`src/rtl/imem_loader_if.sv`:
```
// Byte-stream input and instruction-memory write port of the program loader.
// The slave side is the loader. The master side is the byte source plus the memory.
interface imem_loader_if #(
    parameter int ADDR_W = 10
);
    logic              start;
    logic              in_valid;
    logic [7:0]        in_data;
    logic              in_ready;
    logic              im_we;
    logic [ADDR_W-1:0] im_addr;
    logic [31:0]       im_wdata;
    logic              cpu_rst;
    logic              busy;
    logic              done;
    logic              err;

    modport slave (
        input  start, in_valid, in_data,
        output in_ready, im_we, im_addr, im_wdata, cpu_rst, busy, done, err
    );

    modport master (
        output start, in_valid, in_data,
        input  in_ready, im_we, im_addr, im_wdata, cpu_rst, busy, done, err
    );
endinterface

```
`src/rtl/imem_loader.sv`:
```
// Loads a program into the instruction memory from a big-endian byte stream.
// The stream is a 32-bit word count followed by the words. The CPU is held in reset while loading.
module imem_loader #(
    parameter int ADDR_W = 10
) (
    input  logic          clk,
    input  logic          rst,
    imem_loader_if.slave  bus
);
    typedef enum logic [2:0] {S_IDLE, S_HDR, S_LOAD, S_DONE, S_ERR} state_e;

    localparam logic [31:0] DEPTH = 32'd1 << ADDR_W;

    state_e            state_q, state_d;
    logic [1:0]        byte_cnt_q, byte_cnt_d;
    logic [ADDR_W:0]   word_idx_q, word_idx_d;
    logic [ADDR_W:0]   count_q, count_d;
    logic [23:0]       shift_q, shift_d;
    logic              in_ready_q, in_ready_d;
    logic              im_we_q, im_we_d;
    logic [ADDR_W-1:0] im_addr_q, im_addr_d;
    logic [31:0]       im_wdata_q, im_wdata_d;
    logic              cpu_rst_q, cpu_rst_d;
    logic              busy_q, busy_d;
    logic              done_q, done_d;
    logic              err_q, err_d;

    logic              accept;
    logic [31:0]       word;
    logic [ADDR_W:0]   next_idx;

    assign accept   = bus.in_valid & in_ready_q;
    assign word     = {shift_q, bus.in_data};
    assign next_idx = word_idx_q + (ADDR_W+1)'(1);

    always_comb begin
        // NOTE: every _d gets a default before the case, so no path leaves a latch behind.
        state_d    = state_q;
        byte_cnt_d = byte_cnt_q;
        word_idx_d = word_idx_q;
        count_d    = count_q;
        shift_d    = shift_q;
        in_ready_d = in_ready_q;
        im_we_d    = 1'b0;
        im_addr_d  = im_addr_q;
        im_wdata_d = im_wdata_q;
        cpu_rst_d  = cpu_rst_q;
        busy_d     = busy_q;
        done_d     = done_q;
        err_d      = err_q;

        unique case (state_q)
            S_HDR: begin
                if (accept) begin
                    shift_d    = word[23:0];
                    byte_cnt_d = byte_cnt_q + 2'd1;
                    if (byte_cnt_q == 2'd3) begin
                        if (word == 32'd0) begin
                            state_d    = S_DONE;
                            done_d     = 1'b1;
                            busy_d     = 1'b0;
                            in_ready_d = 1'b0;
                        end else if (word > DEPTH) begin
                            state_d    = S_ERR;
                            err_d      = 1'b1;
                            busy_d     = 1'b0;
                            in_ready_d = 1'b0;
                        end else begin
                            state_d = S_LOAD;
                            count_d = word[ADDR_W:0];
                        end
                    end
                end
            end
            S_LOAD: begin
                if (accept) begin
                    shift_d    = word[23:0];
                    byte_cnt_d = byte_cnt_q + 2'd1;
                    if (byte_cnt_q == 2'd3) begin
                        im_we_d    = 1'b1;
                        im_addr_d  = word_idx_q[ADDR_W-1:0];
                        im_wdata_d = word;
                        word_idx_d = next_idx;
                        // The final write and done leave on the same edge; cpu_rst follows a cycle later.
                        if (next_idx == count_q) begin
                            state_d    = S_DONE;
                            done_d     = 1'b1;
                            busy_d     = 1'b0;
                            in_ready_d = 1'b0;
                        end
                    end
                end
            end
            S_IDLE, S_DONE: cpu_rst_d = 1'b0;
            S_ERR:          ;
            default:        state_d = S_IDLE;
        endcase

        if (bus.start && (state_q == S_IDLE || state_q == S_DONE || state_q == S_ERR)) begin
            state_d    = S_HDR;
            done_d     = 1'b0;
            err_d      = 1'b0;
            byte_cnt_d = 2'd0;
            word_idx_d = '0;
            cpu_rst_d  = 1'b1;
            busy_d     = 1'b1;
            in_ready_d = 1'b1;
        end
    end

    // NOTE: state updates use non-blocking assignments so every flop samples pre-edge values.
    always_ff @(posedge clk or posedge rst) begin
        if (rst) begin
            state_q    <= S_IDLE;
            byte_cnt_q <= '0;
            word_idx_q <= '0;
            count_q    <= '0;
            shift_q    <= '0;
            in_ready_q <= 1'b0;
            im_we_q    <= 1'b0;
            im_addr_q  <= '0;
            im_wdata_q <= '0;
            cpu_rst_q  <= 1'b1;
            busy_q     <= 1'b0;
            done_q     <= 1'b0;
            err_q      <= 1'b0;
        end else begin
            state_q    <= state_d;
            byte_cnt_q <= byte_cnt_d;
            word_idx_q <= word_idx_d;
            count_q    <= count_d;
            shift_q    <= shift_d;
            in_ready_q <= in_ready_d;
            im_we_q    <= im_we_d;
            im_addr_q  <= im_addr_d;
            im_wdata_q <= im_wdata_d;
            cpu_rst_q  <= cpu_rst_d;
            busy_q     <= busy_d;
            done_q     <= done_d;
            err_q      <= err_d;
        end
    end

    assign bus.in_ready = in_ready_q;
    assign bus.im_we    = im_we_q;
    assign bus.im_addr  = im_addr_q;
    assign bus.im_wdata = im_wdata_q;
    assign bus.cpu_rst  = cpu_rst_q;
    assign bus.busy     = busy_q;
    assign bus.done     = done_q;
    assign bus.err      = err_q;
endmodule

```
`src/flat_wrapper.sv`:
```
// flat-port wrapper written by rule: the top's interface ports become plain ports
module imem_loader_flat 
#(
    parameter int ADDR_W = 10
)
  (clk, rst, bus_start, bus_in_valid, bus_in_data, bus_in_ready, bus_im_we, bus_im_addr, bus_im_wdata, bus_cpu_rst, bus_busy, bus_done, bus_err);
  imem_loader_if #(.ADDR_W(ADDR_W)) bus_i ();
  input  logic clk;
  input  logic rst;
  input wire logic [$bits(bus_i.start)-1:0] bus_start;
  input wire logic [$bits(bus_i.in_valid)-1:0] bus_in_valid;
  input wire logic [$bits(bus_i.in_data)-1:0] bus_in_data;
  output wire logic [$bits(bus_i.in_ready)-1:0] bus_in_ready;
  output wire logic [$bits(bus_i.im_we)-1:0] bus_im_we;
  output wire logic [$bits(bus_i.im_addr)-1:0] bus_im_addr;
  output wire logic [$bits(bus_i.im_wdata)-1:0] bus_im_wdata;
  output wire logic [$bits(bus_i.cpu_rst)-1:0] bus_cpu_rst;
  output wire logic [$bits(bus_i.busy)-1:0] bus_busy;
  output wire logic [$bits(bus_i.done)-1:0] bus_done;
  output wire logic [$bits(bus_i.err)-1:0] bus_err;
  assign bus_i.start = bus_start;
  assign bus_i.in_valid = bus_in_valid;
  assign bus_i.in_data = bus_in_data;
  assign bus_in_ready = bus_i.in_ready;
  assign bus_im_we = bus_i.im_we;
  assign bus_im_addr = bus_i.im_addr;
  assign bus_im_wdata = bus_i.im_wdata;
  assign bus_cpu_rst = bus_i.cpu_rst;
  assign bus_busy = bus_i.busy;
  assign bus_done = bus_i.done;
  assign bus_err = bus_i.err;
  imem_loader #(.ADDR_W(ADDR_W)) u_core (.clk(clk), .rst(rst), .bus(bus_i));
endmodule
```
`config.mk`:
```
export PLATFORM = ihp-sg13g2
export DESIGN_NAME = imem_loader_flat
export DESIGN_NICKNAME = d
export VERILOG_FILES = /design/src/rtl/imem_loader_if.sv /design/src/rtl/imem_loader.sv /design/src/flat_wrapper.sv
export SDC_FILE = /design/constraint.sdc
export NUM_CORES = 1
export LEC_CHECK = 0
export BUFFER_PORTS_ARGS = -buffer_cell sg13g2_buf_2
export CAP_MARGIN = 25
export CORE_ASPECT_RATIO = 2
export CORE_MARGIN = 35
export CORE_UTILIZATION = 31
export DETAILED_ROUTE_END_ITERATION = 6
export SKIP_LAST_GASP = 1
export SLEW_MARGIN = 40
export SYNTH_ARGS = -nofsm -noshare
export SYNTH_HDL_FRONTEND = slang
export SYNTH_SLANG_ARGS = --single-unit
export TNS_END_PERCENT = 20
```
`constraint.sdc`:
```
create_clock -name clk -period 2.2 [get_ports clk]
set_input_delay 0.22 -clock clk [delete_from_list [all_inputs] [get_ports clk]]
set_output_delay 0.22 -clock clk [all_outputs]
set_load 0.05 [all_outputs]
```
==> results.txt, run 1 <==
The run finished, with violations left. The checks that failed: max-fanout violations. Summing every instance area after synthesis gives 8114 um^2. The synthesized design devotes to its leading area cell type 59.17% of total area. After the last flow step, the layout net total stands at 473. The startpoint identified for the worst hold timing path is bus_in_data[1].

The setup slack of the critical path after layout was 0.5527 ns. At the end of routability-driven placement, the weighted congestion stood at 0.5070. For this design the static power due to leakage is 1057 nW. Of the available clock period, the critical path in the final layout requires 74.88%. Summed over all layers, the global routing overflow is 0. Post-CTS timing repair inserted 0 buffers for setup. The die is 184.4 um wide. The biggest area contributor in the post-synthesis netlist is dfrbpq_1.

The max-fanout violation count came out at 1. Critical path's slowest cell: nor3_1. The number of buffers and inverters on the critical path came out at 0. The worst-case hold path end point is u_core.bus.im_wdata[1]$_DFFE_PP0P_.

Along the worst hold path, the cell count comes to 2. The sort of element at the start of the critical path is a flip-flop. The run gives 4 as the number of H-tree branching levels. Clock tree synthesis selected as its root buffer the cell buf_8. The post-route clock skew is 0.009232 ns. Setup repair after global routing left no endpoint under its margin.

For the number of warnings printed during yosys synthesis, the log shows 1. The wire length on Metal4 was 486 um; the post-placement cell count was 442. The power per unit of standard cell area is 547.6 nW/um^2, and the clock transition at the register clock pins on the worst setup and hold paths after CTS is 0.03 ns.

The worst register-to-register path has a depth of 6. After filler insertion, the fill cell instance count of the layout stands at 1553. The end of the worst register-to-register path is u_core.state_q[0]$_DFFE_PP0P_.

The logs give 8.988 mm for the Metal2 layer wirelength in the final routing and 31.85% for the effective utilization at floorplan. Pin placement for this block handled 60 I/O pins. Along the worst path, the maximum fanout reaches 8. The worst setup slack before clock tree synthesis is 0.5769 ns. Counting flops and latches in the post-synthesis netlist gives 98. After detailed routing, the average wire length per cell comes to 33.72 um. Data required time at the worst endpoint: 2.36 ns. Final setup TNS: 0 ns.

The sequential-to-total area share from yosys stat was 59.17%; the amount of wire on Metal3 after detailed routing was 6.467 mm. The clock drives 98 sinks. No sink is reached through more buffers than the 2 on the longest clock path. The post-detailed-placement half-perimeter wirelength is 12.54 mm, and the placeable core region is 25480 um^2. TritonCTS built the clock tree.

Leaving out fill and tap cells, the most frequent cells in the layout are 98 x dfrbpq_1, 79 x mux2_1, 64 x buf_2, 32 x buf_1, 26 x o21ai_1. When the netlist entered floorplanning its net count stood at 377. The cell row count is 59, and the total number of tap cells is 0. The tools report the number of global-route vias before repair as 3261.

The library cell used most frequently in the layout, excluding fill and tap cells, is dfrbpq_1. The tools report the worst slew slack as a fraction of its limit as 88.04%. The final antenna-violating net count is 0. 0 antenna diodes ended up in the layout. Data arrives at the worst endpoint at 1.81 ns.

The tools report the hold violation total from the final report as 0. The count of buffers inserted at the top-level ports is 59. Setup slack on the worst reg-to-reg path comes out at 0.55 ns. For this block, the routed nets add up to 15.95 mm of wire. The setup path with the least slack is of type reg2reg. The mean number of vias per cell came out at 6.607. Derived from the worst setup path, the maximum achievable clock frequency is 607.1 MHz. For the pin with the worst max-slew slack, the measured transition is 0.3000 ns. The final max-slew violation count is 0. The run gives 24.28 mm as the first-pass GRT wire length. Distinct cell type count of the synthesized netlist: 33. The run gives 0 as the final setup violation count. Synthesis produced 365 cells. Averaged over all synthesized cells, the footprint is 22.23 um^2. The critical path goes through nand4_1 > nor3_1 > mux2_1 > or4_1 > or4_1 > a22oi_1.

After layout, the minimum clock period comes to 1.647 ns. By area the synthesized netlist is led by dfrbpq_1 59%, mux2_1 18%, o21ai_1 2.9%, nor2_1 2.0%, a21oi_1 1.9%. The number of gates resized after CTS was 0. Grouping stages by cell kind, the critical path spends the most delay in simple AND/OR/NAND/NOR gates. The die covers 55100 um^2. The floorplan die height is 298.8 um. The tools report the post-detailed-placement cell area as 8722 um^2.

On the worst path, the slowest cell contributes a delay of 0.28 ns. Initial antenna violation count: 0. Of the cells placed in the final design, the portion with a size suffix greater than 1 is 18.18%. The startpoint identified for the worst register-to-register timing path is u_core.word_idx_q[2]$_DFFE_PP0P_.

The total number of vias came out at 3125. The worst hold path class is in2reg. The dominant cell type by count on the critical path was or4_1. Excluding fillers, the count of instances in the completed layout stands at 473. For the worst-skew pair, the clock arrives at the later sink with an insertion delay of 0.30 ns. Entering global routing, the biggest net connects 17 pins. The number of buffers inserted during clock tree synthesis came out at 17. The number of buffers inserted by hold repair at cts came out at 0. After routing the design area is 9547 um^2. The tool flagged a number of max-cap violations equal to 0. For this run, the total global-route usage over all layers was measured as 4.000%. The detailed-routing iteration count for the pre-antenna-repair pass was 4; the number of design rule violations left after detail routing was 0.

Highest ir drop seen on vdd: 7410 uV. The area added between synthesis and finish is 17.67%. STA classifies the critical path endpoint as a flip-flop. In this run, the number of DRC markers left after iteration 0 of detailed routing was 237.
-- Yosys cell counts (all sizes together) --
cell type and number:
mux2 79, nor4 5, nand2 7, a21oi 18, nor2b 6, nor2 23, or4 5, and4 5
and3 3, a22oi 4, nand3 7, nand3b 5, a221oi 1, or3 2, nor3 5, buf 19
inv 11, a21o 5, nand4 7, nand2b 9, o21ai 26, xnor2 6, and2 2, xor2 5
or2 2, dfrbpq 98
-- worst max-delay path by stage --
stage	start	endpoint	slack [ns]	cells past startpoint
3_3_place_gp	bus_in_data[0]	u_core.count_q[2]$_DFFE_PP0P_	0.63	7
4_1_cts	u_core.word_idx_q[2]$_DFFE_PP0P_	u_core.state_q[0]$_DFFE_PP0P_	0.57	6
3_5_place_dp	bus_in_data[0]	u_core.count_q[8]$_DFFE_PP0P_	0.58	7
5_1_grt	u_core.word_idx_q[2]$_DFFE_PP0P_	u_core.state_q[0]$_DFFE_PP0P_	0.40	6
2_1_floorplan	rst	u_core.bus.busy$_DFFE_PP0P_	0.08	1
6_report	u_core.word_idx_q[2]$_DFFE_PP0P_	u_core.state_q[0]$_DFFE_PP0P_	0.55	6
-- report_power, final --
part | switching, mW | internal, mW
Sequential | 0.189 | 2.81
Clock | 0.541 | 1.11
Combinational | 0.282 | 0.302
-- final cells by class --
type,count,area [um^2],area share (%)
inverters,11,61.69,0.6461
repair buffers,96,812.9,8.514
clock buffers,17,749.3,7.849
flip-flops and latches,98,4801,50.29
multi-input cells,237,3046,31.91
clock inverters,14,76.20,0.7982
-- cell families after synthesis --
logic type	share of synthesized area, %
buffers and inverters	3.287
and+or+nand+nor	11.43
AOI/OAI and AO/OA	6.483
muxes	17.67
DFF	59.17
xor gates and xnor gates	1.968
-- metal layers --
metal	vias up	part of all wire (%)	GRT usage, %
Metal5	-	0.044	0
Metal4	2	3.0	0
Metal3	63	41	5.732
Metal2	1467	56	10.79
Metal1	1593	-	-
-- state kept, by name (all words and copies together), names as in the netlist --
| register | count |
|---|---|
| u_core.shift_q | 24 |
| u_core.bus.err | 1 |
| u_core.bus.cpu_rst | 1 |
| u_core.count_q | 11 |
| u_core.bus.done | 1 |
| u_core.word_idx_q | 11 |
| u_core.state_q | 3 |
| u_core.byte_cnt_q | 2 |
| u_core.bus.im_addr | 10 |
| u_core.bus.busy | 1 |
| u_core.bus.im_we | 1 |
| u_core.bus.im_wdata | 32 |
-- metrics by stage --
step	util (%)	total power [mW]	hold WS, ns
3_5_place_dp	34.23	3.615	0.2790
3_3_place_gp	34.23	3.591	0.2773
4_1_cts	37.47	5.272	0.1166
5_1_grt	37.47	5.415	0.1087
6_report	37.47	5.228	0.1477
2_1_floorplan	-	3.416	0.3072
(Power assumes the default switching activity.)
==> inputs of run 2 (changes only) <==
- clock period: 2.2 -> 1.3 ns (I/O delays scaled with it)
==> run 2 against run 1 <==
Net effect: the run ends with max-fanout violations, negative setup slack unresolved; sequential power increased by 66%; register-to-register slack got worse by 0.60 ns; largest cell class unchanged; first-iteration DRC count decreased by 32%; final cell count increased by 14%; critical path type unchanged; highest routed layer is now Metal4; worst setup slack got worse by 0.60 ns; cell area increased by 7.2%; power increased by 73%; die area unchanged; critical endpoint is now u_core.bus.done$_DFFE_PP0P_; global-route usage increased by 0.097 points; sequential cell count unchanged; largest power group unchanged; worst hold slack got worse by 0.081 ns; sequential share of layout area decreased by 3.3 points.
==> results.txt, run 2 (synthesized netlist as in run 1, its figures left out) <==
The run finished, with violations left. The final reports fail on max-fanout violations, negative setup slack. The detailed-routing iteration count for the pre-antenna-repair pass is 4 (unchanged), and the total number of vias is 3354 (+7.3%). For the maximum buffer depth of the clock tree, the log shows 2 (unchanged). The final antenna-violating net count is 0 (unchanged). For hold timing, the worst endpoint is u_core.bus.im_wdata[5]$_DFFE_PP0P_.

Among the stages of the critical path, the cell type that occurs most often is and4_1. Hold violation total from the final report: 0 (unchanged). The reg-to-reg critical path startpoint was u_core.word_idx_q[5]$_DFFE_PP0P_. The logs give 9272 um^2 (+6.3%) for the post-detailed-placement cell area and 90.83% (+2.8 points) for the worst slew slack as a fraction of its limit. The slew of the pin with the lowest slew margin is 0.2299 ns (-0.07009 ns). The share of cells above drive strength 1 is 20.37% (+2.2 points), and the final hold slack is 0.06684 ns (-0.08089 ns). Clock root buffer: buf_8. The internal reg-to-reg setup slack was -0.04 ns (-0.60 ns); the static leakage was 1021 nW (-3.4%). The number of H-tree branching levels is 4 (unchanged). In this run the most critical hold path is launched from bus_in_data[5]. Final worst-path cycle share: 103.4% (+29 points). Compared with the post-synthesis result, the final layout area differs by 26.14%. The end of the worst register-to-register path is u_core.bus.done$_DFFE_PP0P_. Shortest period the worst path allows: 1.344 ns (-0.3034 ns). The I/O pin total came out at 60 (unchanged). The number of design rule violations left after detail routing was 0 (unchanged); the first-pass GRT wire length was 24.98 mm (+2.9%).

The highest ir drop seen on vdd was 9050 uV (+22%); the first-iteration detailed-routing DRC count was 161 (-32%). The logs give 55100 um^2 (unchanged) for the full die area and 2 (+2) for the final setup violation count. The count of buffers inserted at the top-level ports was 59 (unchanged); the final net count was 540 (+14%). The number of cell instances on the worst register-to-register path works out to 7 (+1). The start-to-end type of the worst setup path was reg2reg. The cell row count is 59 (unchanged), and the maximum frequency from static timing analysis is 744.1 MHz (+23%). The wire length per cell was 30.90 um (-8.4%); the clock transition at the register clock pins on the worst setup and hold paths after CTS was 0.03 ns (about the same).

The critical path goes through and4_1 > buf_1 > nand4_1 > and4_1 > or4_1 > nor4_2 > a21o_1. The max-fanout violation count was 1 (unchanged); the final weighted congestion of routability-driven global placement was 0.5038 (-0.63%). The endpoint arrival time on the critical path is 1.52 ns (-0.29 ns).

The tightest min-delay check is of the in2reg type. The critical path's slowest cell is or4_1. The sort of element at the start of the critical path was a flip-flop.

The logs give 25480 um^2 (unchanged) for the placeable core region and 17 (unchanged) for the maximum number of pins on one net before global-route repair. For the total number of tap cells, the log shows 0 (unchanged). The die outline width was 184.4 um (unchanged).

The library cell used most frequently in the layout, excluding fill and tap cells, is dfrbpq_1. Number of sinks on the clock net: 98 (unchanged). The worst setup path is captured at a flip-flop. Setup repair after global routing could not meet its margin everywhere. In the layout the commonest cells are 94 x dfrbpq_1, 85 x buf_1, 79 x mux2_1, 68 x buf_2, 26 x o21ai_1.

The data required time at the worst endpoint was 1.47 ns (-0.89 ns); the worst setup slack before clock tree synthesis was -0.09818 ns (-0.6751 ns). The tools report the number of max-capacitance violations reported as 0 (unchanged). TritonCTS built the clock tree.

For the number of global-route vias before repair, the log shows 3448 (+5.7%). The global router's overall resource usage is 4.097% (+0.097 points), and the maximum fanout along the worst path is 4 (-4). The run gives 31.85% (unchanged) as the effective utilization at floorplan. Post-detailed-placement half-perimeter wirelength: 13.27 mm (+5.8%).

The clock insertion delay at the later pin of the skew report was 0.30 ns (about the same). The tools report the initial antenna violation count as 0 (unchanged). The mean number of vias per cell was 6.211 (-6.0%); the final max-slew violation count was 0 (unchanged).

The post-detailed-routing wire length was 16.68 mm (+4.6%). Biggest cell delay along the critical path: 0.23 ns (-0.05 ns). The post-route clock skew is 0.01081 ns (+0.001582 ns), and the power per unit of standard cell area is 885.7 nW/um^2 (+62%).

The tools report the setup slack of the critical path after layout as -0.04391 ns (-0.5966 ns). The floorplan die height is 298.8 um (unchanged). Worst hold path depth: 2 (unchanged). The number of flip-flops under the largest register name was 32 (unchanged); the total grt overflow was 0 (unchanged). Number of diodes: 0 (unchanged). The logs give 10240 um^2 (+7.2%) for the post-layout instance area and -0.07855 ns (-0.07855 ns) for the final setup TNS. The number of buffers inserted during clock tree synthesis is 17 (unchanged). For the number of fill cells in the layout, the log shows 1539 (-0.90%).
[run 2: cell types whose count changed in the layout (fill, tap and decap cells not counted), sizes merged]
cell | previous run | this run
buf | 113 | 180
[run 2: timing repair]
item / CTS / global route
resized for setup: 7 / 10
endpoints found under the setup margin: 5 / 26
hold buffers: 0 / 0
setup buffers: 2 / 3
pin swaps: 8 / 3
[run 2: critical path: cells and delay by family, from the launching register on]
family	cells	cell delay, ns
flops	1	0.21
buf+inv	1	0.10
simple gates	5	0.78
compound gates	1	0.15
[run 2: routing by layer]
layer | vias to the layer above | wire (um) | GRT usage [%]
Metal3 | 90 | 6341 | 5.542
Metal5 | - | 0 | 0
Metal1 | 1726 | - | -
Metal2 | 1538 | 9829 | 11.30
Metal4 | 0 | 514 | 0.1587
[run 2: cell type report]
cell class / count / area, um^2 / area share [%]
clock buffer: 17 / 749.3 / 7.321
multi-input combinational: 237 / 3092 / 30.21
inverter: 11 / 63.50 / 0.6205
sequential: 98 / 4808 / 46.98
timing repair buffer: 163 / 1446 / 14.13
clock inverter: 14 / 76.20 / 0.7446
[run 2: where the power goes]
group	switching [mW]	internal [mW]	total (mW)
sequential	0.241	4.75	4.99
clock	0.928	1.87	2.80
combinational	0.623	0.652	1.27
total	1.79	7.27	9.07
[run 2: through the flow]
step	total power, mW	util [%]	cells
after floorplan	5.770	-	365
after global placement	6.240	36.39	504
after detailed placement	6.283	36.39	504
after CTS	9.106	39.76	537
after global routing	9.387	40.17	540
final	9.065	40.17	540
[run 2: how the worst max path moves through the flow]
| stage | startpoint | end | slack, ns | cells past startpoint |
|---|---|---|---|---|
| floorplan | u_core.word_idx_q[2]$_DFFE_PP0P_ | u_core.state_q[0]$_DFFE_PP0P_ | -0.14 | 7 |
| global placement | u_core.word_idx_q[2]$_DFFE_PP0P_ | u_core.state_q[0]$_DFFE_PP0P_ | -0.05 | 6 |
| detailed placement | u_core.word_idx_q[2]$_DFFE_PP0P_ | u_core.bus.done$_DFFE_PP0P_ | -0.1 | 6 |
| CTS | u_core.word_idx_q[0]$_DFFE_PP0P_ | u_core.bus.done$_DFFE_PP0P_ | -0.03 | 6 |
| global route | u_core.word_idx_q[1]$_DFFE_PP0P_ | u_core.bus.done$_DFFE_PP0P_ | -0.11 | 7 |
| finish | u_core.word_idx_q[5]$_DFFE_PP0P_ | u_core.bus.done$_DFFE_PP0P_ | -0.04 | 7 |
